`config.mk`:
```
export PLATFORM = ihp-sg13g2
export DESIGN_NAME = imem_fetch_arbiter
export DESIGN_NICKNAME = d
export VERILOG_FILES = /design/src/rtl/imem_fetch_arbiter.sv
export SDC_FILE = /design/constraint.sdc
export NUM_CORES = 1
export LEC_CHECK = 0
export BUFFER_PORTS_ARGS = -buffer_cell sg13g2_buf_2
export CAP_MARGIN = 20
export CORE_ASPECT_RATIO = 2
export CORE_UTILIZATION = 49
export DETAILED_ROUTE_END_ITERATION = 8
export PLACE_DENSITY = 0.9
export SYNTH_ARGS = -nofsm -noshare
export SYNTH_HDL_FRONTEND = slang
export SYNTH_SLANG_ARGS = --single-unit
export TNS_END_PERCENT = 5
```
`constraint.sdc`:
```
create_clock -name clk -period 2.6 [get_ports clk]
set_input_delay 0.52 -clock clk [delete_from_list [all_inputs] [get_ports clk]]
set_output_delay 0.52 -clock clk [all_outputs]
set_load 0.05 [all_outputs]
```
`src/rtl/imem_fetch_arbiter.sv`:
```
// Shares the single instruction-memory port between the boot loader (LOAD)
// and the core fetch stage (RUN); IDLE and FAULT park the port.
module imem_fetch_arbiter #(
  parameter int N         = 32,
  parameter int A         = 14,
  parameter int MAX_WORDS = 4096
) (
  input  logic         clk,
  input  logic         rst_n,
  input  logic         load_start,
  input  logic         load_valid,
  input  logic [N-1:0] load_data,
  input  logic         load_last,
  output logic         load_ready,
  input  logic         run_start,
  input  logic         fetch_req,
  input  logic [A-1:0] fetch_addr,
  input  logic         fetch_stall,
  output logic         fetch_valid,
  output logic [N-1:0] fetch_instr,
  output logic         fetch_fault,
  output logic [A-1:0] mem_address,
  output logic [N-1:0] mem_wdata,
  output logic         mem_we,
  input  logic [N-1:0] mem_rdata,
  output logic [1:0]   state,
  output logic [12:0]  load_count
);

  typedef enum logic [1:0] {
    ST_IDLE  = 2'd0,
    ST_LOAD  = 2'd1,
    ST_RUN   = 2'd2,
    ST_FAULT = 2'd3
  } state_t;

  localparam logic [12:0] MAX_CNT = 13'(MAX_WORDS);

  state_t         state_q, state_d;
  logic [12:0]    count_q, count_d;
  logic [N-1:0]   instr_q, instr_d;
  logic           valid_q, valid_d;
  logic           fault_q, fault_d;
  logic [A-1:0]   last_addr_q, last_addr_d;
  logic           issue_s;

  assign issue_s = fetch_req && !fetch_stall;

  // Next-state logic and combinational memory-port drive
  always_comb begin
    state_d     = state_q;
    count_d     = count_q;
    instr_d     = instr_q;
    valid_d     = valid_q;
    fault_d     = fault_q;
    last_addr_d = last_addr_q;
    mem_address = '0;
    mem_wdata   = '0;
    mem_we      = 1'b0;
    load_ready  = 1'b0;

    case (state_q)
      ST_IDLE: begin
        if (load_start) begin
          state_d = ST_LOAD;
          count_d = 13'd0;
          valid_d = 1'b0;
        end else if (run_start) begin
          state_d = ST_RUN;
        end else begin
          state_d = ST_IDLE;
        end
      end
      ST_LOAD: begin
        load_ready = (count_q < MAX_CNT);
        if (load_ready && load_valid) begin
          mem_we      = 1'b1;
          mem_address = {count_q[A-3:0], 2'b00};
          mem_wdata   = load_data;
          count_d     = count_q + 13'd1;
          if (load_last || (count_q == MAX_CNT - 13'd1)) begin
            state_d = ST_IDLE;
          end else begin
            state_d = ST_LOAD;
          end
        end else begin
          state_d = ST_LOAD;
        end
      end
      ST_RUN: begin
        if (issue_s) begin
          mem_address = fetch_addr;
          last_addr_d = fetch_addr;
          if (fetch_addr[1:0] == 2'b00) begin
            instr_d = mem_rdata;
            valid_d = 1'b1;
          end else begin
            valid_d = 1'b0;
            fault_d = 1'b1;
            state_d = ST_FAULT;
          end
        end else begin
          // Port keeps showing the last issued address while idle or stalled
          mem_address = last_addr_q;
          if (!fetch_stall) begin
            valid_d = 1'b0;
          end else begin
            valid_d = valid_q;
          end
        end
        if (load_start) begin
          state_d = ST_LOAD;
          count_d = 13'd0;
          valid_d = 1'b0;
          fault_d = 1'b0;
        end else begin
          count_d = count_q;
        end
      end
      ST_FAULT: begin
        if (load_start) begin
          state_d = ST_LOAD;
          count_d = 13'd0;
          valid_d = 1'b0;
          fault_d = 1'b0;
        end else begin
          state_d = ST_FAULT;
        end
      end
      default: begin
        state_d = ST_IDLE;
      end
    endcase

    // A word presented during the reset cycle must never reach memory
    if (!rst_n) begin
      mem_address = '0;
      mem_wdata   = '0;
      mem_we      = 1'b0;
      load_ready  = 1'b0;
    end else begin
      mem_we      = mem_we;
    end
  end

  // State and output registers with synchronous active-low reset
  always_ff @(posedge clk) begin
    if (!rst_n) begin
      state_q     <= ST_IDLE;
      count_q     <= 13'd0;
      instr_q     <= '0;
      valid_q     <= 1'b0;
      fault_q     <= 1'b0;
      last_addr_q <= '0;
    end else begin
      state_q     <= state_d;
      count_q     <= count_d;
      instr_q     <= instr_d;
      valid_q     <= valid_d;
      fault_q     <= fault_d;
      last_addr_q <= last_addr_d;
    end
  end

  assign state       = state_q;
  assign load_count  = count_q;
  assign fetch_instr = instr_q;
  assign fetch_valid = valid_q;
  assign fetch_fault = fault_q;

endmodule
```
== Word-level counts from Yosys, hierarchy flattened ==
Index checks and enable logic that the tools add are counted.

* Output and inout bits: 97
* Word-level logic and storage cells: 68
* Bits in registers: 63
* Memory bits (writable): 0
* Memories: 0
* ROM bits: 0
* Bits of input ports: 86
* Bits in latches: 0

* Reductions and logical operators: 15
* Order comparisons: 1
* Div/mod/pow operators: 0
* Multiplexer cells: 34
* Multiply operators: 0
* Shifts and indexed selects: 0
* Eq/ne operators: 11
* Add/sub/neg operators: 1
* Bitwise gates (word level): 0

{| class="wikitable"
|+ Operators by type and width
! cell !! count
|-
| 32-bit two-way mux || 3
|-
| 14-bit two-way mux || 3
|-
| 14-bit one-hot mux with 2 select lines || 1
|-
| 13-bit two-way mux || 2
|-
| 13-bit one-hot mux with 2 select lines || 1
|-
| 1-bit two-way mux || 14
|-
| 2-bit two-way mux || 7
|-
| 13-bit by 1-bit adder with 13-bit output, second input constant || 1
|-
| 13-bit by 12-bit equality test with 1-bit output, second input constant || 1
|-
| 13-bit less-than comparator, second input constant || 1
|-
| 2-bit one-hot mux with 4 select lines || 1
|-
| 3-bit != test, second input constant || 2
|-
| 3-bit AND reduction || 2
|-
| 2-bit equality test, second input constant || 2
|-
| 2-bit zero test || 2
|-
| 2-bit by 1-bit != test with 1-bit output, second input constant || 2
|-
| 2-bit != test, second input constant || 2
|-
| 4-bit != test, second input constant || 1
|-
| 1-bit one-hot mux with 2 select lines || 2
|-
| 2-bit AND reduction || 2
|-
| 4-bit AND reduction || 1
|-
| 2-bit nonzero test || 2
|-
| 3-bit OR reduction || 1
|-
| 2-bit by 1-bit equality test with 1-bit output, second input constant || 1
|-
| 4 further kinds || 5
|}

== Longest topological paths before layout ==
Gate-level depths: netlist (run 1).

* Depth in word-level cells: 5
* Depth in mapped cells: 8
* Mapped depth without buffers: 5

== Least setup slack after synthesis (run 1) ==
No wires, ideal clock.

* Kind: input to output
* From: input rst_n
* To: output load_ready
* Arrival: 1.397 ns
* Cell stages on the path: 4
* Setup slack: 0.683 ns
* Data required time: 2.080 ns
* Path buffers: 2
* Path through: buf_1 -> inv_1 -> buf_1 -> nor3_1

* Word-level cells in the longest chain between the ends: 1

{| class="wikitable"
|+ Ends and longest elaborated chain
! element !! RTL line !! source
|-
| from (decl) || 9 || <nowiki>input logic rst_n,</nowiki>
|-
| 1-bit two-way mux || 136 || <nowiki>if (!rst_n) begin</nowiki>
|-
| to (decl) || 14 || <nowiki>output logic load_ready,</nowiki>
|}

No other way between the ends.

== Worst setup path in the final report (run 1) ==
* From: register state_q[0], in the netlist state[0]
* To: output mem_wdata[7]

* Word-level cells in the longest chain between the ends: 3

{| class="wikitable"
|+ Ends and longest elaborated chain
! element !! RTL line !! source
|-
| from (decl) || 39 || <nowiki>state_t state_q, state_d;</nowiki>
|-
| from (signal assigned) || 156 || <nowiki>state_q <= state_d;</nowiki>
|-
| 2-bit by 1-bit equality test with 1-bit output || 62 || <nowiki>case (state_q)</nowiki>
|-
| 32-bit two-way mux || 62 ||
|-
| 32-bit two-way mux || 136 ||
|-
| to (decl) || 23 || <nowiki>output logic [N-1:0] mem_wdata,</nowiki>
|}

No other way between the ends.

==> results of run 1 <==
[path summary, 6_finish.rpt]
path,end,slack [ns],depth (start not counted)
hold reg to reg,fetch_instr[19]$_SDFFE_PN0P_,0.30,2
setup / recovery,mem_wdata[7],0.40,7
setup reg to reg,last_addr_q[6]$_SDFFE_PN0P_,1.10,6
hold / removal,fetch_instr[19]$_SDFFE_PN0P_,0.30,2
[critical path, stage by stage, from the launching register on]
cell	delay, ns
dfrbpq_1	0.23
nor2b_2	0.20
nand3_1	0.20
inv_2	0.12
buf_1	0.18
buf_1	0.18
and2_1	0.12
buf_2	0.14
[routing by layer]
metal | GRT usage (%) | vias to the layer above
Metal1 | - | 1870
Metal2 | 31.5 | 1596
Metal3 | 13.4 | 165
Metal4 | 0.396 | 2
Metal5 | 0 | -
[registers in the layout, summed over array words and instances, names as in the netlist]
register and cells:
fetch_instr 32, fetch_fault 1, last_addr_q 14, load_count 13, fetch_valid 1, state 2
[metrics by stage]
stage	util, %	hold slack (ns)	instance area (um^2)	total power [uW]	instances
5_1_grt	71.9	0.308	9150	2870	663
3_3_place_gp	66.0	0.287	8400	1530	645
3_5_place_dp	66.0	0.290	8400	1540	645
6_report	71.9	0.297	9150	2800	663
4_1_cts	71.9	0.297	9150	2810	663
2_1_floorplan	-	0.282	6840	1460	454
[cell usage in the layout (no fill, tap or decap), types with 16 or more instances in the layout]
cell and count:
tiehi 63, buf_16 16, dfrbpq_1 63, buf_2 183
buf_1 40, a21oi_1 45, nand3_1 43, and2_1 54
nand2_1 40, inv_1 20, mux2_1 31
[logic make-up after synthesis]
logic type	count (synthesis)	share of synthesized area [%]
buffers and inverters	52	7.89
other	1	0.114
muxes	31	8.80
and+or+nand+nor	174	24.4
AOI/OAI and AO/OA	71	10.5
DFF	63	48.3
[power groups by stage]
stage               clock, uW  sequential (uW)  combinational [uW]
floorplan                   0             1350                 117
global placement            0             1340                 195
detailed placement          0             1340                 201
CTS                      1280             1330                 202
global route             1330             1330                 220
finish                   1270             1330                 204
[final cells by class]
class                   count  area (um^2)  share of cell area, %
clock buffers              17          749                   8.19
clock inverters             1         5.44                 0.0595
inverters                  20          111                   1.21
multi-input cells         276         2790                   30.5
flip-flops and latches     63         3090                   33.7
tie cells                  63          457                   5.00
repair buffers            223         1950                   21.3
==> results.cfg, run 1 <==
[global_routing]
grt_max_degree = 17
grt.overflow.total = 0
antenna_found_initial = 0
grt_use_total_pct = 10.7
grt_pass1_vias = 3595
grt_first_pass_wirelength_um = 26100

[power]
leakage_uw = 0.290
netSwitchingFraction_pct = 17.0
vdd_drop_max_uv = 5100
p_per_area_nw_per_um2 = 306
switchingPower_uw = 477
clkPwrFrac_pct = 45.3
internal-power_uw = 2320
comb_power_share_pct = 7.3
seqPwrFrac_pct = 47.4

[clock_tree]
clockBufferDepth = 2
clock_latency_ns = 0.30
htree_levels = 4
cts.sink_count = 63
cts.hold.buffers_added = 0
cts_tree = done
cts_buffers = 17
root_buffer = buf_8
postCtsSetupBuffers = 0
path_clk_slew_ns = 0.03
cts_resized = 0

[min_path]
min_path_type = flip-flop to flip-flop
hp-start = fetch_instr[19]$_SDFFE_PN0P_

[logic_synthesis]
seq_area_frac_synth_pct = 48.3
synth_area_leaders = dfrbpq_1 (48%), mux2_1 (8.8%), and2_1 (7.7%)
synth.most_common_cell = dfrbpq_1
synth_commonest_cells = dfrbpq_1 (63), and2_1 (54), a21oi_1 (45)
yosys_warnings = 1
synthCells = 392
synth.top_cell.area_share_pct = 48.3
yosys.area.top_type = dfrbpq_1
ys_types = 25
ys.flop_type = dfrbpq_1
ys_ff_latch = 63
syn-cell-area_um2 = 6390
postSynthAreaPerCell_um2 = 16.3

[setup_path]
endpoint_kind = output port
cp.required_ns = 2.08
crit_path_max_fanout = 8
crit_arrival_ns = 1.68
start_kind = flip-flop
rr_startpoint = state[1]$_SDFFE_PN0P_
startpoint = state[0]$_SDFFE_PN0P_
crit_type = flip-flop to output port

[sta]
hold_viol_final = 0
fin_crit_sh_pct = 84.7
max_slew_margin_pct = 80.4
tightest_slew_ns = 0.491
drv_fanout = 1
fmax_mhz = 454
drv_slew = 0
fin_ws_ns = 0.399
finalClockSkew_ns = 0.00935
report.final.setup_viol = 0
period_minus_slack_ns = 2.20
fin_setup_tns_ns = 0
rsz0062_at_grt = no

[final_layout]
n_antenna_cell = 0
area_growth_pct = 43.2
drive_gt1_share_pct = 30.8
nNetsFinal = 750
fillers = 599

[die]
core_um2 = 12700
dieArea_um2 = 22700
rows = 42
fp.dieW_um = 116
die_h_um = 197
tap_cells = 0
io_pins = 183
start_util_pct = 50.2

[placement]
dp_slack_ns = 0.398
gp_congestion = 0.609
hpwl_um = 14400
placement.io_buffers = 182

[route]
routed_wl_um = 17300
vias = 3633
top_layer = Metal5
vias_per_cell = 5.48
routedWlPerCell_um = 26.1
wl_metal2_um = 9680
drc = 0
drt-pass1-iter-count = 5
wl_metal4_um = 1150
detail-route-antenna-nets = 0
drt_iter0_drc = 204
metal3WireLength_um = 6480

[status]
violations = fanout limit
status = finished, violations left

[flow_run]
drv_cap = 0
No activity file was read; power rests on OpenSTA's default activity.
==> inputs of run 2 (changes only) <==
--- a/config.mk
+++ b/config.mk
@@ -5,12 +5,13 @@
 export SDC_FILE = /design/constraint.sdc
 export NUM_CORES = 1
 export LEC_CHECK = 0
+export ABC_AREA = 1
 export BUFFER_PORTS_ARGS = -buffer_cell sg13g2_buf_2
 export CAP_MARGIN = 20
 export CORE_ASPECT_RATIO = 2
-export CORE_UTILIZATION = 49
+export CORE_UTILIZATION = 43
 export DETAILED_ROUTE_END_ITERATION = 8
-export PLACE_DENSITY = 0.9
+export PLACE_DENSITY = 0.86
 export SYNTH_ARGS = -nofsm -noshare
 export SYNTH_HDL_FRONTEND = slang
 export SYNTH_SLANG_ARGS = --single-unit
==> constraint.sdc (replaced) <==
create_clock -name clk -period 1.9 [get_ports clk]
set_input_delay 0.38 -clock clk [delete_from_list [all_inputs] [get_ports clk]]
set_output_delay 0.38 -clock clk [all_outputs]
set_load 0.05 [all_outputs]
==> run 2 against run 1 <==
  * The run still ends with fanout limit unresolved
  * Wire length decreased by 3.5%
  * Global-route usage is 0.87 points lower
  * Combinational power is 27% higher
  * First-iteration DRC count rose by 8.3%
  * Total power is 40% higher
  * Final cell count up 3.3%
  * Setup slack got worse by 0.31 ns
  * Non-clock buffer count down 5
  * Worst hold slack worse by 0.018 ns
  * Utilization down 4.9 points
  * Die area grew 3.1%
==> results.cfg, run 2 <==
[status]
status = finished, violations left
violations = fanout limit

[global_routing]
grt_use_total_pct = 9.83
grt_pass1_vias = 3445
grt.overflow.total = 0
grt_max_degree = 17
antenna_found_initial = 0
grt_first_pass_wirelength_um = 24600

[clock_tree]
cts_tree = done
cts.sink_count = 63
root_buffer = buf_8
htree_levels = 4
clockBufferDepth = 2
clock_latency_ns = 0.29
path_clk_slew_ns = 0.03
cts_buffers = 17

[setup_path]
cpMostUsedCell = nor2_2
cp.required_ns = 1.52
start_kind = flip-flop
crit_arrival_ns = 1.43
endpoint_kind = output port
rr_worst_depth = 7
endpoint = mem_wdata[4]
startpoint = state[0]$_SDFFE_PN0P_
rr_startpoint = load_count[0]$_SDFFE_PN0P_
slowest_stage = dfrbpq_2
cp_cell_sequence = inv_1 > nor2_2 > nand3b_1 > nor2_2 > inv_2 > buf_4 > buf_1 > nor2b_1 > buf_2
rrSetupSlack_ns = 0.46
crit_type = flip-flop to output port
critical-path-max-stage-delay_ns = 0.20
r2r-end = state[0]$_SDFFE_PN0P_
crit_path_max_fanout = 8

[final_layout]
area_growth_pct = 53.2
stdcell_area_um2 = 8950
largest_reg_flops = 32
drive_gt1_share_pct = 31.8
layout_commonest_cell = buf_2
seqCellArea_um2 = 3090
nNetsFinal = 758
multiInputGateArea_um2 = 2160
layout.cells.non_filler = 685
final_cell_mix = buf_2 (182), o21ai_1 (80), inv_1 (75), tiehi (63), dfrbpq_1 (61)
n_antenna_cell = 0
fillers = 666

[logic_synthesis]
ys_ff_latch = 63
synth.top_cell.area_share_pct = 52.8
yosys_warnings = 1
synth_commonest_cells = o21ai_1 (80), inv_1 (75), dfrbpq_1 (63)
yosys.area.top_type = dfrbpq_1
ys_types = 23
synth.most_common_cell = o21ai_1
synthCells = 394
ys.flop_type = dfrbpq_1
synth_area_leaders = dfrbpq_1 (53%), o21ai_1 (12%), a21oi_1 (8.4%)
postSynthAreaPerCell_um2 = 14.8
syn-cell-area_um2 = 5840
seq_area_frac_synth_pct = 52.8

[sta]
report.final.setup_viol = 0
fin_crit_sh_pct = 95.4
tightest_slew_ns = 0.234
fmax_mhz = 552
finalClockSkew_ns = 0.00775
drv_slew = 0
drv_fanout = 1
hold_viol_final = 0
period_minus_slack_ns = 1.81
max_slew_margin_pct = 90.7

[die]
tap_cells = 0
io_pins = 183
fp.dieW_um = 117
die_h_um = 200
dieArea_um2 = 23500
rows = 43
start_util_pct = 43.8
core_um2 = 13300

[route]
routed_wl_um = 16700
routedWlPerCell_um = 24.4
vias_per_cell = 5.24
drc = 0
drt-pass1-iter-count = 4
vias = 3591
detail-route-antenna-nets = 0
drt_iter0_drc = 221

[power]
vdd_drop_max_uv = 3740
switchingPower_uw = 663
leakage_uw = 0.340
netSwitchingFraction_pct = 16.9
seqPwrFrac_pct = 46.5
clkPwrFrac_pct = 46.9
p_per_area_nw_per_um2 = 438
comb_power_share_pct = 6.6
internal-power_uw = 3250

[placement]
hpwl_um = 13700
placed_cell_area_um2 = 8040
gp_congestion = 0.667
placement.io_buffers = 182
dpl.cell_count = 652

[flow_run]
drv_cap = 0

[min_path]
min_path_type = input port to flip-flop
-- run 2: layout make-up --
class                           count  area share [%]
Clock buffer                       31            9.51
Clock inverter                      1          0.0608
Inverter                           77            4.75
Multi-Input combinational cell    232            24.2
Sequential cell                    63            34.5
Tie cell                           63            5.11
Timing Repair Buffer              218            21.9
-- run 2: critical path: cells and delay by family (launching register included) --
kind          cells  cell delay (ns)
buf+inv           5             0.53
flops             1             0.20
simple gates      4             0.41
-- run 2: kinds of logic after synthesis --
kind of cell | share of synthesized area (%)
other | 0.124
AND/OR/NAND/NOR | 13.5
flip-flops | 52.8
AO/OA/AOI/OAI | 23.4
buffers and inverters | 10.2
-- run 2: routing by layer --
layer,track usage (%),wire (um),vias up
Metal5,0,0,-
Metal4,0.184,704,0
Metal3,12.9,6510,130
Metal2,28.4,9500,1611
Metal1,-,-,1850
-- run 2: repair_timing --
item                                    4_1_cts  5_1_grt
hold buffers                                  0        0
setup buffers                                 0        1
endpoints found under the setup margin        0       23
resized for setup                             0       10
-- run 2: how the worst min path moves through the flow --
stage	start	end	slack (ns)	cells after the start
floorplan	last_addr_q[0]$_SDFFE_PN0P_	last_addr_q[0]$_SDFFE_PN0P_	0.28	2
global placement	fetch_instr[1]$_SDFFE_PN0P_	fetch_instr[1]$_SDFFE_PN0P_	0.28	2
detailed placement	fetch_instr[12]$_SDFFE_PN0P_	fetch_instr[12]$_SDFFE_PN0P_	0.28	2
CTS	load_start	state[1]$_SDFFE_PN0P_	0.26	2
global route	load_start	state[1]$_SDFFE_PN0P_	0.26	2
finish	load_start	state[1]$_SDFFE_PN0P_	0.28	2
-- run 2: metrics by stage --
stage          setup TNS (ns)  setup slack (ns)  total power, uW  hold WS, ns  utilization, %
2_1_floorplan               0          0.000197             1980        0.277               -
3_3_place_gp                0             0.235             2080        0.275            60.3
3_5_place_dp                0             0.217             2090        0.280            60.3
4_1_cts                     0           0.00598             3940        0.261            66.7
5_1_grt               -0.0133          -0.00754             4030        0.263            67.1
6_report                    0            0.0881             3920        0.279            67.1
-- run 2: power groups by stage --
stage / clock network, uW / logic (uW) / registers (uW)
finish: 1840 / 259 / 1820
global route: 1930 / 279 / 1820
CTS: 1860 / 251 / 1820
detailed placement: 0 / 250 / 1840
global placement: 0 / 244 / 1830
floorplan: 0 / 128 / 1850
==> inputs of run 3 (changes only) <==
--- a/config.mk
+++ b/config.mk
@@ -9,6 +9,7 @@
 export BUFFER_PORTS_ARGS = -buffer_cell sg13g2_buf_2
 export CAP_MARGIN = 20
 export CORE_ASPECT_RATIO = 2
+export CORE_MARGIN = 20
 export CORE_UTILIZATION = 43
 export DETAILED_ROUTE_END_ITERATION = 8
 export PLACE_DENSITY = 0.86
==> run 3 against run 2 <==
  * Global-route usage down 0.51 points
  * Largest cell class unchanged
  * Count of clock-buffer cells in the layout is the same
  * Wire length up 0.47%
  * Total power down 0.15%
  * Largest power group unchanged
  * Utilization increased by 2.0 points
  * Non-clock buffer count grew 4
  * Clock skew shrank 0.0038 ns
  * Highest routed layer unchanged
  * Critical endpoint is now mem_wdata[6]
  * Setup slack better by 0.013 ns
  * Final cell count increased by 0.58%
  * Via count fell by 2.6%
  * The run still ends with fanout limit unresolved
  * Worst hold slack lost 0.0055 ns
==> results.cfg, run 3 (synthesized netlist as in run 2, its figures left out) <==
[status]
status = finished, violations left
violations = fanout limit

[clock_tree]
cts_buffers = 17
cts.sink_count = 63
path_clk_slew_ns = 0.03
root_buffer = buf_8
clock_latency_ns = 0.29
clockBufferDepth = 2
htree_levels = 4
cts_tree = done

[route]
routed_wl_um = 16800
vias = 3499
drc = 0
drt-pass1-iter-count = 4
drt_iter0_drc = 199
vias_per_cell = 5.08
detail-route-antenna-nets = 0
routedWlPerCell_um = 24.4

[sta]
drv_slew = 0
fmax_mhz = 556
drv_fanout = 1
hold_viol_final = 0
period_minus_slack_ns = 1.80
report.final.setup_viol = 0
tightest_slew_ns = 0.220
finalClockSkew_ns = 0.00399
fin_ws_ns = 0.101
fin_crit_sh_pct = 94.7
max_slew_margin_pct = 91.2

[placement]
gp_congestion = 0.662
dp_slack_ns = 0.197
hpwl_um = 14200
placement.io_buffers = 182

[final_layout]
area_growth_pct = 54.1
drive_gt1_share_pct = 31.9
multiInputGateArea_um2 = 2160
largest_reg_flops = 32
nNetsFinal = 762
layout_commonest_cell = buf_2
seqCellArea_um2 = 3090
n_antenna_cell = 0
fillers = 640
final_cell_mix = buf_2 (182), o21ai_1 (80), inv_1 (76), tiehi (63), dfrbpq_1 (61)

[setup_path]
r2r-end = load_count[11]$_SDFFE_PN0P_
crit_type = flip-flop to output port
slowest_stage = dfrbpq_2
rr_worst_depth = 8
critical-path-max-stage-delay_ns = 0.20
cp_cell_sequence = inv_1 > nor2_2 > nand3b_1 > nor2_2 > inv_4 > buf_4 > buf_1 > nor2b_1 > buf_2
rr_startpoint = load_count[0]$_SDFFE_PN0P_
crit_arrival_ns = 1.42
crit_path_max_fanout = 8
cp.required_ns = 1.52
endpoint_kind = output port
rrSetupSlack_ns = 0.52
start_kind = flip-flop
cpMostUsedCell = nor2_2

[die]
dieArea_um2 = 25100
tap_cells = 0
start_util_pct = 44.8
die_h_um = 205
fp.dieW_um = 122
io_pins = 183
rows = 42
core_um2 = 13000

[global_routing]
grt_first_pass_wirelength_um = 25000
antenna_found_initial = 0
grt_pass1_vias = 3447
grt_max_degree = 17
grt_use_total_pct = 9.32
grt.overflow.total = 0

[min_path]
min_path_type = input port to flip-flop
whs_path_depth = 2
hp-start = load_start
holdPathEnd = state[1]$_SDFFE_PN0P_

[power]
power_uw = 3910
vdd_drop_max_uv = 6430
p_per_area_nw_per_um2 = 434
leakage_uw = 0.320

[flow_run]
drv_cap = 0
## run 3: cell count changes in the layout (fill, tap and decap cells not counted), sizes merged
cell / delta
buf: +4
## run 3: worst max path at each step
stage | startpoint | endpoint | slack [ns] | cells after the start
finish | state[0]$_SDFFE_PN0P_ | mem_wdata[6] | 0.10 | 9
global route | state[0]$_SDFFE_PN0P_ | mem_wdata[13] | -0.007 | 9
CTS | state[0]$_SDFFE_PN0P_ | mem_wdata[31] | 0.001 | 9
detailed placement | fetch_stall | mem_address[10] | 0.20 | 9
global placement | rst_n | mem_address[4] | 0.27 | 7
floorplan | state[0]$_SDFFE_PN0P_ | mem_address[10] | 0.0002 | 7
## run 3: stage by stage
| stage | instances | area [um^2] | hold WS, ns | TNS, ns | utilization [%] |
|---|---|---|---|---|---|
| 3_3_place_gp | 656 | 8090 | 0.275 | 0 | 62.1 |
| 5_1_grt | 689 | 9000 | 0.263 | -0.0257 | 69.1 |
| 4_1_cts | 688 | 8960 | 0.254 | 0 | 68.8 |
| 2_1_floorplan | 456 | 6300 | 0.277 | 0 | - |
| 6_report | 689 | 9000 | 0.273 | 0 | 69.1 |
| 3_5_place_dp | 656 | 8090 | 0.278 | 0 | 62.1 |
## run 3: worst max-delay path, delay by kind of cell (launching register included)
family | cells | cell delay (ns)
flops | 1 | 0.20
simple gates | 4 | 0.41
buf+inv | 5 | 0.51
## run 3: cell type report
| type | instances | share of cell area [%] |
|---|---|---|
| timing repair buffer | 222 | 22.4 |
| tie | 63 | 5.08 |
| clock buffer | 31 | 9.45 |
| inverter | 77 | 4.74 |
| clock inverter | 1 | 0.0605 |
| multi-input combinational | 232 | 24.0 |
| sequential | 63 | 34.3 |
## run 3: routing by layer
layer	GRT usage (%)	vias to the layer above	wire, um
Metal5	0	-	0
Metal4	0	0	884
Metal2	26.1	1519	8930
Metal1	-	1858	-
Metal3	13.0	122	6980
## run 3: repair_timing
action,4_1_cts,5_1_grt
pin swaps,0,1
endpoints found under the setup margin,8,36
setup buffers,0,1
resized for setup,3,8
hold buffers,0,0
## run 3: power by group
| group | switching (uW) | internal, uW |
|---|---|---|
| Clock | 489 | 1340 |
| Sequential | 6.04 | 1810 |
| Combinational | 159 | 102 |
